[src/rtl/traffic_phase_scheduler.sv]
// Two-road traffic phase scheduler with a one-second timebase and sensor-gated greens.
// Defining PED_PHASE_EN adds the pedestrian button, pending latch and WALK phase.
module traffic_phase_scheduler #(
    parameter int CLK_HZ   = 50000000,
    parameter int T_GREEN  = 25,
    parameter int T_YELLOW = 3,
    parameter int T_ALLRED = 2,
    parameter int T_WALK   = 10
) (
    input  logic       clk50M,
    input  logic       Reset,
    input  logic       S1,
    input  logic       S2,
    input  logic       PB,
    output logic       LR1,
    output logic       LY1,
    output logic       LG1,
    output logic       LR2,
    output logic       LY2,
    output logic       LG2,
    output logic       WALK,
    output logic [7:0] remain,
    output logic [2:0] phase
);

    localparam logic [2:0] ST_AR_INIT = 3'd0;
    localparam logic [2:0] ST_G1      = 3'd1;
    localparam logic [2:0] ST_Y1      = 3'd2;
    localparam logic [2:0] ST_AR1     = 3'd3;
    localparam logic [2:0] ST_G2      = 3'd4;
    localparam logic [2:0] ST_Y2      = 3'd5;
    localparam logic [2:0] ST_AR2     = 3'd6;
    localparam logic [2:0] ST_WALK    = 3'd7;

    localparam int               DIV_W    = (CLK_HZ > 1) ? $clog2(CLK_HZ) : 1;
    localparam logic [DIV_W-1:0] DIV_LAST = DIV_W'(CLK_HZ - 1);

    logic [DIV_W-1:0] div_cnt;
    logic             sec_tick;
    logic [2:0]       state;
    logic [2:0]       state_nx;
    logic [7:0]       remain_nx;
    logic             adv;
    logic             ped_pending;
    logic             ret_g2;

    function automatic logic [7:0] sat_dec(input logic [7:0] v);
        return (v == 8'd0) ? 8'd0 : v - 8'd1;
    endfunction

    function automatic logic [7:0] phase_dur(input logic [2:0] st);
        case (st)
            ST_G1, ST_G2: phase_dur = 8'(T_GREEN);
            ST_Y1, ST_Y2: phase_dur = 8'(T_YELLOW);
            ST_WALK:      phase_dur = 8'(T_WALK);
            default:      phase_dur = 8'(T_ALLRED);
        endcase
    endfunction

    // Lamp vector order: {LR1, LY1, LG1, LR2, LY2, LG2, WALK}
    function automatic logic [6:0] lamp_dec(input logic [2:0] st);
        case (st)
            ST_G1:   lamp_dec = 7'b001_100_0;
            ST_Y1:   lamp_dec = 7'b010_100_0;
            ST_G2:   lamp_dec = 7'b100_001_0;
            ST_Y2:   lamp_dec = 7'b100_010_0;
            ST_WALK: lamp_dec = 7'b100_100_1;
            default: lamp_dec = 7'b100_100_0;
        endcase
    endfunction

    assign sec_tick = (div_cnt == DIV_LAST);

    always_ff @(posedge clk50M) begin
        if (!Reset) begin
            div_cnt <= '0;
        end else if (sec_tick) begin
            div_cnt <= '0;
        end else begin
            div_cnt <= div_cnt + DIV_W'(1);
        end
    end

`ifdef PED_PHASE_EN
    // Button latch; cleared by the very edge that enters WALK, deaf while in WALK.
    always_ff @(posedge clk50M) begin
        if (!Reset) begin
            ped_pending <= 1'b0;
        end else if (state_nx == ST_WALK && state != ST_WALK) begin
            ped_pending <= 1'b0;
        end else if (PB && state != ST_WALK) begin
            ped_pending <= 1'b1;
        end
    end
`else
    logic unused_pb;
    assign unused_pb   = PB;
    assign ped_pending = 1'b0;
`endif

    // A green whose timer ran out without demand rests at remain=0 until demand appears.
    always_comb begin
        state_nx = state;
        if (sec_tick && remain <= 8'd1) begin
            case (state)
                ST_AR_INIT: state_nx = ST_G1;
                ST_G1:      if (S2 || ped_pending) state_nx = ST_Y1;
                ST_Y1:      state_nx = ST_AR1;
                ST_AR1:     state_nx = ped_pending ? ST_WALK : ST_G2;
                ST_G2:      if (S1 || ped_pending) state_nx = ST_Y2;
                ST_Y2:      state_nx = ST_AR2;
                ST_AR2:     state_nx = ped_pending ? ST_WALK : ST_G1;
                ST_WALK:    state_nx = ret_g2 ? ST_G2 : ST_G1;
                default:    state_nx = ST_AR_INIT;
            endcase
        end
        adv = (state_nx != state);
        if (adv) begin
            remain_nx = phase_dur(state_nx);
        end else if (sec_tick) begin
            remain_nx = sat_dec(remain);
        end else begin
            remain_nx = remain;
        end
    end

    // Lamps decode the next state so they switch on the same edge as the state register.
    always_ff @(posedge clk50M) begin
        if (!Reset) begin
            state  <= ST_AR_INIT;
            remain <= 8'(T_ALLRED);
            ret_g2 <= 1'b0;
            {LR1, LY1, LG1, LR2, LY2, LG2, WALK} <= lamp_dec(ST_AR_INIT);
        end else begin
            state  <= state_nx;
            remain <= remain_nx;
            {LR1, LY1, LG1, LR2, LY2, LG2, WALK} <= lamp_dec(state_nx);
            if (state_nx == ST_WALK && state != ST_WALK) begin
                ret_g2 <= (state == ST_AR1);
            end
        end
    end

    assign phase = state;

endmodule
[config.mk]
export PLATFORM = asap7
export DESIGN_NAME = traffic_phase_scheduler
export DESIGN_NICKNAME = d
export VERILOG_FILES = /design/src/rtl/traffic_phase_scheduler.sv
export SDC_FILE = /design/constraint.sdc
export NUM_CORES = 1
export LEC_CHECK = 0
export ABC_AREA = 1
export BUFFER_PORTS_ARGS = -buffer_cell BUFx3_ASAP7_75t_R
export CELL_PAD_IN_SITES_DETAIL_PLACEMENT = 1
export CELL_PAD_IN_SITES_GLOBAL_PLACEMENT = 1
export CORE_UTILIZATION = 43
export CORNER = TC
export DETAILED_ROUTE_END_ITERATION = 7
export MAX_ROUTING_LAYER = M5
export PLACE_DENSITY = 0.77
export SLEW_MARGIN = 20
export SYNTH_ARGS = -nofsm -noshare
export SYNTH_HDL_FRONTEND = slang
export SYNTH_SLANG_ARGS = --single-unit
[constraint.sdc]
# times in ps, capacitances in fF
create_clock -name clk50M -period 292 [get_ports clk50M]
set_input_delay 29.2 -clock clk50M [delete_from_list [all_inputs] [get_ports clk50M]]
set_output_delay 29.2 -clock clk50M [all_outputs]
set_load 2 [all_outputs]
==> results of run 1 <==
==> worst min-delay path: stages <==
cell,delay (ps)
BUFx2,15
BUFx3,21
AND3x1,18
==> layout make-up <==
class,count,area (um^2)
Multi-Input combinational cell,258,26.7
Clock buffer,8,0.627
Fill cell,760,39.8
Inverter,60,2.81
Sequential cell,44,12.8
Tap cell,72,2.10
Timing Repair Buffer,115,10.6
==> flip-flops by register name, indices dropped and copies added, names as in the netlist <==
name / flops
LR2: 1
LG1: 1
LR1: 1
LG2: 1
WALK: 1
LY2: 1
phase: 3
LY1: 1
div_cnt: 26
remain: 8
==> stage by stage <==
| step | util | worst slack, ps |
|---|---|---|
| floorplan | - | -26.0 |
| global route | 0.583 | -20.5 |
| CTS | 0.569 | -10.6 |
| global placement | 0.547 | -13.1 |
| detailed placement | 0.547 | -17.2 |
| finish | 0.583 | -9.34 |
==> timing repair <==
item / in CTS / in global routing
cloned: 0 / 1
pin swaps: 17 / 24
endpoints found under the hold margin: 6 / 0
setup buffers: 8 / 9
setup endpoints to repair: 23 / 39
resized for setup: 10 / 14
hold buffers: 2 / 0
==> power groups by stage <==
stage / combinational, mW / sequential [mW] / clock [mW]
final: 0.0137 / 0.178 / 0.0876
after global routing: 0.0143 / 0.178 / 0.0939
after CTS: 0.0125 / 0.178 / 0.0899
after detailed placement: 0.0100 / 0.187 / 0
after global placement: 0.00991 / 0.187 / 0
after floorplan: 0.00622 / 0.187 / 0
==> worst min path at each step <==
stage	from	end	slack, ps	depth (start not counted)
after floorplan	Reset	LR2	25	1
after global routing	Reset	LG2	6	3
after CTS	Reset	div_cnt[0]	7	3
final	Reset	LG2	9	3
after detailed placement	Reset	LR2	51	2
after global placement	Reset	LR2	49	2
==> cell usage after synthesis (2+ instances only) <==
cell,number
AND3x1,23
OAI21x1,13
INVx1,52
XOR2x2,3
NAND3x1,13
INVx3,2
AO21x1,21
DFFHQNx1,44
AOI21x1,15
INVx2,6
NOR2x2,8
OR3x1,8
NOR3x1,3
OA21x2,4
NAND2x1,61
NOR2x1,62
BUFx2,2
BUFx3,3
NAND2x2,4
AND2x2,14
==> per-layer routing <==
| metal | up-vias | track usage |
|---|---|---|
| M7 | - | - |
| M6 | 0 | - |
| M3 | 51 | 0.175 |
| M2 | 1665 | 0.144 |
| M1 | 1380 | - |
| M4 | 16 | 0.0166 |
| M5 | 0 | 0.0193 |
==> cells by family after synthesis <==
logic type | synth area share
DFF | 0.306
AOI/OAI and AO/OA | 0.139
xor gates and xnor gates | 0.0115
buffers and inverters | 0.0794
and+or+nand+nor | 0.464
==> results.txt, run 1 <==
----------------------------------------------------
[Power and ir drop]
  Switching share of total power ... 0.233
  Combinational cell fraction of total power ... 0.049
  Seq pwr share ... 0.638
  Total power after layout ... 280 uW
  Cell internal power dissipation ... 214 uW
  Leakage power ... 62.4 nW
  Worst-case vdd ir drop ... 0.00177 V
  P per Cell Area ... 5020 mW/mm^2
  Part of the total power dissipated in the clock network ... 0.313
  Switching pwr ... 65.3 uW

[Logic synthesis]
  Synth warn ... 1
  Netlist cell types ... 27
  Main synth FF type ... DFFHQNx1
  Biggest area consumer among synthesized cells ... DFFHQNx1
  Share of synthesized area occupied by flip-flops and latches ... 0.306
  Area share of the largest cell type after synthesis ... 0.306
  Flip-flop and latch count after synthesis ... 44
  Asr flop ratio synth ... 0
  Number of nets produced by synthesis ... 373
  Cells after Synth ... 368
  Synthesized cell area ... 41.9 um^2
  Avg Synthesized Cell Area ... 0.114 um^2
  Synth top area cells ... DFFHQNx1, NOR2x1, NAND2x1

[Layout]
  Final Non-Filler Cells ... 557
  Share of final-layout standard cells stronger than drive strength 1 ... 0.377
  Antenna diodes ... 0
  Final net count ... 489
  Highest-count cells in the layout ignoring fill and taps ... BUFx3, NOR2x1, INVx1, NAND2x1, DFFHQNx1
  Final instance area ... 55.7 um^2
  Synthesis-to-layout area growth ... 33.0%
  Leading cell type in the layout, fill and taps excluded ... BUFx3

[Timing]
  Unrepaired setup endpoints after global routing ... yes
  Slew HR ... 0.849
  Final critical-path setup slack ... -9.34 ps
  Achievable frequency ... 3.32 GHz
  Final number of hold-violating endpoints ... 0
  Setup violators final ... 18
  Clock skew after layout ... 5.55 ps
  Worst slew pin tran ... 48.4 ps
  Fin. max-slew vios ... 0
  Final period demand of the worst path ... 301 ps
  Final worst-path cycle share ... 1.03
  Worst-case hold slack ... 8.77 ps
  Setup tns final ... -82.0 ps

[Die]
  Die Span Y ... 11.9 um
  Total I/O pin count ... 23
  Overall die width ... 11.9 um
  Number of core rows ... 36
  Starting utilization of the core area ... 0.438
  Placeable core region ... 95.5 um^2
  Die area ... 141 um^2

[Placed design]
  # placed instances ... 530
  Final HPWL from detailed placement ... 646 um
  Routability Congestion ... 0.570
  Standard cell area after detailed placement ... 52.3 um^2
  Quantity of I/O buffers inserted on ports ... 21

[Routing]
  Wl on M2 ... 301 um
  Routed length per instance ... 1.43 um
  DR top layer ... M5
  DR WL M3 ... 447 um
  Drt initial violations ... 45
  Total length of routed wires ... 795 um
  DRC viols ... 0
  1st-pass router iterations ... 2
  Antenna violation net count after detailed routing ... 0
  Vias ... 3112
  Avg Vias per Cell ... 5.59
  M4 layer wire length in the routed design ... 30 um

[Clocking]
  CTS root buf ... BUFx2
  Number of levels in the clock H-tree ... 2
  CTS tree ... built
  Worst-Skew Late Latency ... 56 ps
  Maximum count of clock buffers along a single path ... 2
  CTS Buf Count ... 5
  Clk sink count ... 44
  Clock transition at the registers of the reported paths ... 39 ps

[Setup path]
  Arrival time at the worst endpoint ... 347 ps
  Top Family by Delay on Critical Path ... simple AND/OR/NAND/NOR gates
  Classification of the worst setup path ... reg2reg
  Timing startpoint of the critical path ... div_cnt[1]
  Count of cells along the worst register-to-register path ... 11
  Kind of start point of the critical path ... register
  R2R setup slack ... -9 ps
  Number of buffers and inverters on the critical path ... 3
  Startpoint of the most critical register-to-register path ... div_cnt[1]
  Cell with the largest stage delay on the worst path ... DFFHQNx1
  Most frequent cell on the critical path ... NOR2x2
  Cells along the critical path ... NOR2x2 > NAND2x2 > NOR2x2 > BUFx3 > NAND2x2 > NOR2x2 > BUFx6f > NOR2x2 > INVx4 > AO21x1 > NOR2x2
  Destination of the worst register-to-register timing path ... div_cnt[24]
  Worst setup path endpoint ... div_cnt[24]
  Worst path depth ... 11
  Critical path's largest stage delay ... 70 ps
  Data required time of the critical path ... 337 ps
  Kind of end point of the critical path ... register
  Maximum fanout along the worst path ... 7

[Hold path]
  Min-Delay Path Class ... in2reg

[Global route]
  Maximum number of pins on one net before global-route repair ... 13
  Global-route wire length before repair ... 1.36 mm
  Congestion Overflow GR ... 0
  Aggregate global-route resource usage ... 0.0966
  Number of global-route vias before repair ... 3290

[Run status]
  Status ... complete, but fails checks
  Violations in the final reports ... negative setup slack

[Run]
  Reported max-cap violation count ... 0

----------------------------------------------------
Power figures use the tool's default switching activity.
==> run 2: changes to the inputs <==
--- a/config.mk
+++ b/config.mk
@@ -9,11 +9,12 @@
 export BUFFER_PORTS_ARGS = -buffer_cell BUFx3_ASAP7_75t_R
 export CELL_PAD_IN_SITES_DETAIL_PLACEMENT = 1
 export CELL_PAD_IN_SITES_GLOBAL_PLACEMENT = 1
-export CORE_UTILIZATION = 43
+export CORE_UTILIZATION = 44
 export CORNER = TC
+export CTS_BUF_LIST = BUFx8_ASAP7_75t_R
 export DETAILED_ROUTE_END_ITERATION = 7
 export MAX_ROUTING_LAYER = M5
-export PLACE_DENSITY = 0.77
+export PLACE_DENSITY = 0.78
 export SLEW_MARGIN = 20
 export SYNTH_ARGS = -nofsm -noshare
 export SYNTH_HDL_FRONTEND = slang
==> results.txt, run 2 (synthesized netlist as in run 1, its figures left out) <==
----------------------------------------------------
[Run status]
  Status ... complete, but fails checks
  Violations in the final reports ... negative setup slack

[Timing]
  Fin. max-slew vios ... 0
  Final period demand of the worst path ... 307 ps
  Slew HR ... 0.773
  Worst slew pin tran ... 72.6 ps
  Achievable frequency ... 3.26 GHz
  Unrepaired setup endpoints after global routing ... yes
  Final critical-path setup slack ... -14.6 ps
  Final number of hold-violating endpoints ... 0
  Setup violators final ... 9
  Setup tns final ... -64.0 ps
  Clock skew after layout ... 3.09 ps
  Final worst-path cycle share ... 1.05

[Placed design]
  Final HPWL from detailed placement ... 659 um
  Routability Congestion ... 0.561
  Setup slack at placement ... -24.1 ps
  # placed instances ... 522
  Quantity of I/O buffers inserted on ports ... 21

[Layout]
  Final core utilization ... 0.615
  Final net count ... 495
  Highest-count cells in the layout ignoring fill and taps ... BUFx3, NOR2x1, INVx1
  Register ranked first by flip-flop count ... div_cnt
  Synthesis-to-layout area growth ... 34.8%
  Leading cell type in the layout, fill and taps excluded ... BUFx3
  Share of final-layout standard cells stronger than drive strength 1 ... 0.388
  Final Non-Filler Cells ... 560
  Antenna diodes ... 0
  Flip-flop count of the largest register, all copies and words added ... 26

[Power and ir drop]
  Combinational cell fraction of total power ... 0.038
  P per Cell Area ... 5500 mW/mm^2
  Part of the total power dissipated in the clock network ... 0.382
  Leakage power ... 64.7 nW
  Seq pwr share ... 0.580
  Switching pwr ... 66.0 uW
  Switching share of total power ... 0.212
  Cell internal power dissipation ... 245 uW
  Worst-case vdd ir drop ... 0.00235 V

[Clocking]
  Worst-Skew Late Latency ... 49 ps
  CTS Buf Count ... 5
  CTS root buf ... BUFx8
  Clk sink count ... 44
  CTS tree ... built
  Number of levels in the clock H-tree ... 2
  Clock transition at the registers of the reported paths ... 19 ps
  Maximum count of clock buffers along a single path ... 2

[Global route]
  Congestion Overflow GR ... 0
  Global-route wire length before repair ... 1.41 mm
  Number of global-route vias before repair ... 3233
  Maximum number of pins on one net before global-route repair ... 16
  Aggregate global-route resource usage ... 0.100

[Run]
  Reported max-cap violation count ... 0

[Setup path]
  Top Family by Delay on Critical Path ... simple AND/OR/NAND/NOR gates
  Cells along the critical path ... NOR2x1 > NAND2x1 > BUFx3 > NOR2x1 > NAND2x1 > NOR2x1 > NAND3x1 > NAND2x2 > BUFx3 > AOI21x1 > NOR2x1 > AOI21x1 > AOI21x1
  Arrival time at the worst endpoint ... 350 ps
  Kind of start point of the critical path ... register
  Cell with the largest stage delay on the worst path ... DFFHQNx1
  Number of buffers and inverters on the critical path ... 2
  Data required time of the critical path ... 336 ps
  Critical path's largest stage delay ... 58 ps
  Kind of end point of the critical path ... register
  Maximum fanout along the worst path ... 5
  Most frequent cell on the critical path ... NOR2x1
  Classification of the worst setup path ... reg2reg

[Die]
  Total I/O pin count ... 23
  Starting utilization of the core area ... 0.456
  Overall die width ... 11.8 um
  Placeable core region ... 91.9 um^2
  Number of core rows ... 35
  Die area ... 138 um^2
  Die Span Y ... 11.8 um

[Routing]
  Drt initial violations ... 22
  1st-pass router iterations ... 3
  Antenna violation net count after detailed routing ... 0
  Total length of routed wires ... 875 um
  DRC viols ... 0
  Vias ... 3197
  Routed length per instance ... 1.56 um
  Avg Vias per Cell ... 5.71

[Hold path]
  Min-Delay Path Class ... in2reg

----------------------------------------------------
run 2: cell count changes in the layout (fill, tap and decap cells not counted), moves of 2 or more:
cell	delta
BUFx6f	-4
BUFx2	-8
AND2x4	+2
AND2x2	-2
INVx2	+3
NAND2x1	-3
BUFx8	+5
NAND2x2	+3
BUFx3	+11
run 2: layer usage:
layer | wire [um] | share of wire | GRT usage
M5 | 15 | 0.017 | 0.0175
M7 | 0 | 0 | -
M6 | 0 | 0 | -
M3 | 499 | 0.57 | 0.185
M2 | 324 | 0.37 | 0.148
M4 | 35 | 0.040 | 0.0175
run 2: layout make-up:
cell class / instances / area, um^2
inverters: 60 / 2.80
clock buffers: 5 / 0.875
repair buffers: 121 / 10.9
flip-flops and latches: 44 / 12.8
multi-input cells: 258 / 26.9
well taps: 70 / 2.04
fillers: 754 / 35.4
clock inverters: 2 / 0.102
run 2: timing repair:
item | CTS | global route
cloned | 0 | 0
setup buffers | 13 | 18
gates resized for setup | 3 | 14
endpoints found under the setup margin | 20 | 24
hold buffers | 1 | 0
pin swaps | 14 | 38
endpoints found under the hold margin | 1 | 0
run 2: power by group through the flow:
stage | Clock [mW] | Combinational [mW] | Sequential (mW)
floorplan | 0 | 0.00622 | 0.187
global placement | 0 | 0.00992 | 0.187
detailed placement | 0 | 0.0101 | 0.187
CTS | 0.120 | 0.0117 | 0.181
global route | 0.125 | 0.0124 | 0.180
finish | 0.119 | 0.0118 | 0.180
run 2: stage by stage:
step	instance area [um^2]	power, mW	hold WS (ps)
after floorplan	42.2	0.193	25.3
after global placement	51.8	0.197	49.3
after detailed placement	51.8	0.197	50.2
after CTS	54.2	0.313	12.5
after global routing	56.5	0.317	12.1
final	56.5	0.311	10.9
run 2: tightest hold or removal path, stage by stage:
cell     delay, ps
BUFx2           13
BUFx3           21
NAND2x1         10
run 2: final timing paths:
path                     from   endpoint  slack, ps  cells after the start
hold reg to reg     remain[7]  remain[7]         72                      2
setup / recovery  div_cnt[14]  remain[0]        -15                     13
setup reg to reg  div_cnt[14]  remain[0]        -15                     13
hold / removal          Reset        LR2         11                      3
==> run 3: changes to the inputs <==
--- a/config.mk
+++ b/config.mk
@@ -15,6 +15,7 @@
 export DETAILED_ROUTE_END_ITERATION = 7
 export MAX_ROUTING_LAYER = M5
 export PLACE_DENSITY = 0.78
+export SKIP_CTS_REPAIR_TIMING = 1
 export SLEW_MARGIN = 20
 export SYNTH_ARGS = -nofsm -noshare
 export SYNTH_HDL_FRONTEND = slang
==> results.txt, run 3 (synthesized netlist as in run 1, its figures left out) <==
----------------------------------------------------
[Setup path]
  Kind of start point of the critical path ... register
  Startpoint of the most critical register-to-register path ... div_cnt[11]
  R2R setup slack ... -20 ps
  Destination of the worst register-to-register timing path ... LR1
  Critical path's largest stage delay ... 62 ps
  Most frequent cell on the critical path ... NAND2x1
  Number of buffers and inverters on the critical path ... 2
  Top Family by Delay on Critical Path ... simple AND/OR/NAND/NOR gates
  Data required time of the critical path ... 338 ps
  Classification of the worst setup path ... reg2reg
  Arrival time at the worst endpoint ... 358 ps
  Cells along the critical path ... NAND2x1 > INVx1 > NAND2x1 > NOR2x1 > NAND2x1 > NOR2x1 > NAND3x1 > NAND2x2 > BUFx3 > OR3x1 > AO21x1
  Maximum fanout along the worst path ... 5
  Cell with the largest stage delay on the worst path ... DFFHQNx1
  Count of cells along the worst register-to-register path ... 11
  Kind of end point of the critical path ... register

[Routing]
  M4 layer wire length in the routed design ... 34 um
  DR WL M3 ... 527 um
  Routed length per instance ... 1.63 um
  Antenna violation net count after detailed routing ... 0
  DRC viols ... 0
  Drt initial violations ... 39
  1st-pass router iterations ... 2
  Total length of routed wires ... 910 um
  DR top layer ... M5
  Avg Vias per Cell ... 5.75
  Vias ... 3205
  Wl on M2 ... 328 um

[Run status]
  Violations in the final reports ... negative setup slack
  Status ... complete, but fails checks

[Timing]
  Setup tns final ... -261 ps
  Clock skew after layout ... 3.61 ps
  Unrepaired setup endpoints after global routing ... yes
  Worst slew pin tran ... 72.1 ps
  Slew HR ... 0.775
  Final worst-path cycle share ... 1.07
  Final number of hold-violating endpoints ... 0
  Final period demand of the worst path ... 312 ps
  Final critical-path setup slack ... -20.5 ps
  Fin. max-slew vios ... 0
  Achievable frequency ... 3.20 GHz
  Setup violators final ... 27

[Placed design]
  Routability Congestion ... 0.561
  Final HPWL from detailed placement ... 659 um
  Quantity of I/O buffers inserted on ports ... 21
  Setup slack at placement ... -24.1 ps
  # placed instances ... 522

[Global route]
  Aggregate global-route resource usage ... 0.0972
  Global-route wire length before repair ... 1.36 mm
  Congestion Overflow GR ... 0
  Number of global-route vias before repair ... 3112
  Maximum number of pins on one net before global-route repair ... 16

[Clocking]
  Maximum count of clock buffers along a single path ... 2
  CTS root buf ... BUFx8
  CTS tree ... built
  Worst-Skew Late Latency ... 50 ps
  Clk sink count ... 44
  Clock transition at the registers of the reported paths ... 19 ps
  Number of levels in the clock H-tree ... 2
  CTS Buf Count ... 5

[Layout]
  Synthesis-to-layout area growth ... 35.0%
  Share of final-layout standard cells stronger than drive strength 1 ... 0.384
  Register ranked first by flip-flop count ... div_cnt
  Final Non-Filler Cells ... 557
  Filler instances ... 743
  Leading cell type in the layout, fill and taps excluded ... BUFx3
  Highest-count cells in the layout ignoring fill and taps ... BUFx3, NOR2x1, INVx1, NAND2x1, DFFHQNx1
  Flip-flop count of the largest register, all copies and words added ... 26
  Final net count ... 492
  Antenna diodes ... 0

[Run]
  Reported max-cap violation count ... 0

[Hold path]
  Startpoint of the most critical hold path ... Reset
  Min-Delay Path Class ... in2reg
  Number of cells on the worst hold path ... 3
  End point of the most critical hold path ... LR2

[Power and ir drop]
  Combinational cell fraction of total power ... 0.039
  Switching pwr ... 67.4 uW
  Seq pwr share ... 0.577
  Part of the total power dissipated in the clock network ... 0.384
  Total power after layout ... 312 uW
  Switching share of total power ... 0.216
  Worst-case vdd ir drop ... 0.00257 V
  Cell internal power dissipation ... 245 uW
  Leakage power ... 64.9 nW
  P per Cell Area ... 5520 mW/mm^2

[Die]
  Overall die width ... 11.8 um
  Starting utilization of the core area ... 0.456
  Placeable core region ... 91.9 um^2
  Die area ... 138 um^2
  Total I/O pin count ... 23
  Die Span Y ... 11.8 um
  Number of core rows ... 35

----------------------------------------------------
## run 3: cell count changes in the layout (fill, tap and decap cells not counted), moves of 2 or more
cell	before	now
BUFx3	114	106
BUFx6f	6	10
INVx3	2	4
NAND2x1	48	50
NAND2x2	17	15
## run 3: tightest hold or removal path, stage by stage
cell and delay [ps]:
BUFx2 13, BUFx3 21, NAND2x1 10
## run 3: power by group through the flow
stage                     clock network (mW)  logic [mW]  registers [mW]
after global placement                     0     0.00992           0.187
after CTS                              0.120      0.0101           0.181
after global routing                   0.125      0.0128           0.180
after floorplan                            0     0.00622           0.187
after detailed placement                   0      0.0101           0.187
final                                  0.120      0.0121           0.180
## run 3: final cells by class
class                           count  area [um^2]  share of cell area
Inverter                           60         2.84              0.0503
Multi-Input combinational cell    258         26.9               0.476
Clock inverter                      2        0.102             0.00181
Timing Repair Buffer              118         10.9               0.193
Tap cell                           70         2.04              0.0361
Sequential cell                    44         12.8               0.227
Clock buffer                        5        0.875              0.0155
## run 3: metrics by stage
step | utilization | hold slack, ps | cell area, um^2
6_report | 0.615 | 11.5 | 56.5
5_1_grt | 0.615 | 11.4 | 56.5
4_1_cts | 0.575 | -3.44 | 52.8
3_5_place_dp | 0.564 | 50.2 | 51.8
3_3_place_gp | 0.564 | 49.3 | 51.8
2_1_floorplan | - | 25.3 | 42.2
## run 3: worst max path at each step
stage	startpoint	to	cells past startpoint
floorplan	div_cnt[0]	div_cnt[21]	10
global placement	div_cnt[1]	div_cnt[23]	11
detailed placement	div_cnt[1]	div_cnt[23]	11
CTS	div_cnt[1]	div_cnt[23]	11
global route	div_cnt[11]	remain[3]	12
finish	div_cnt[11]	LR1	11
## run 3: routing by layer
layer  vias up  global-route usage
M1        1385                   -
M2        1734               0.147
M3          68               0.175
M4          18              0.0175
M5           0              0.0166
M6           0                   -
M7           -                   -
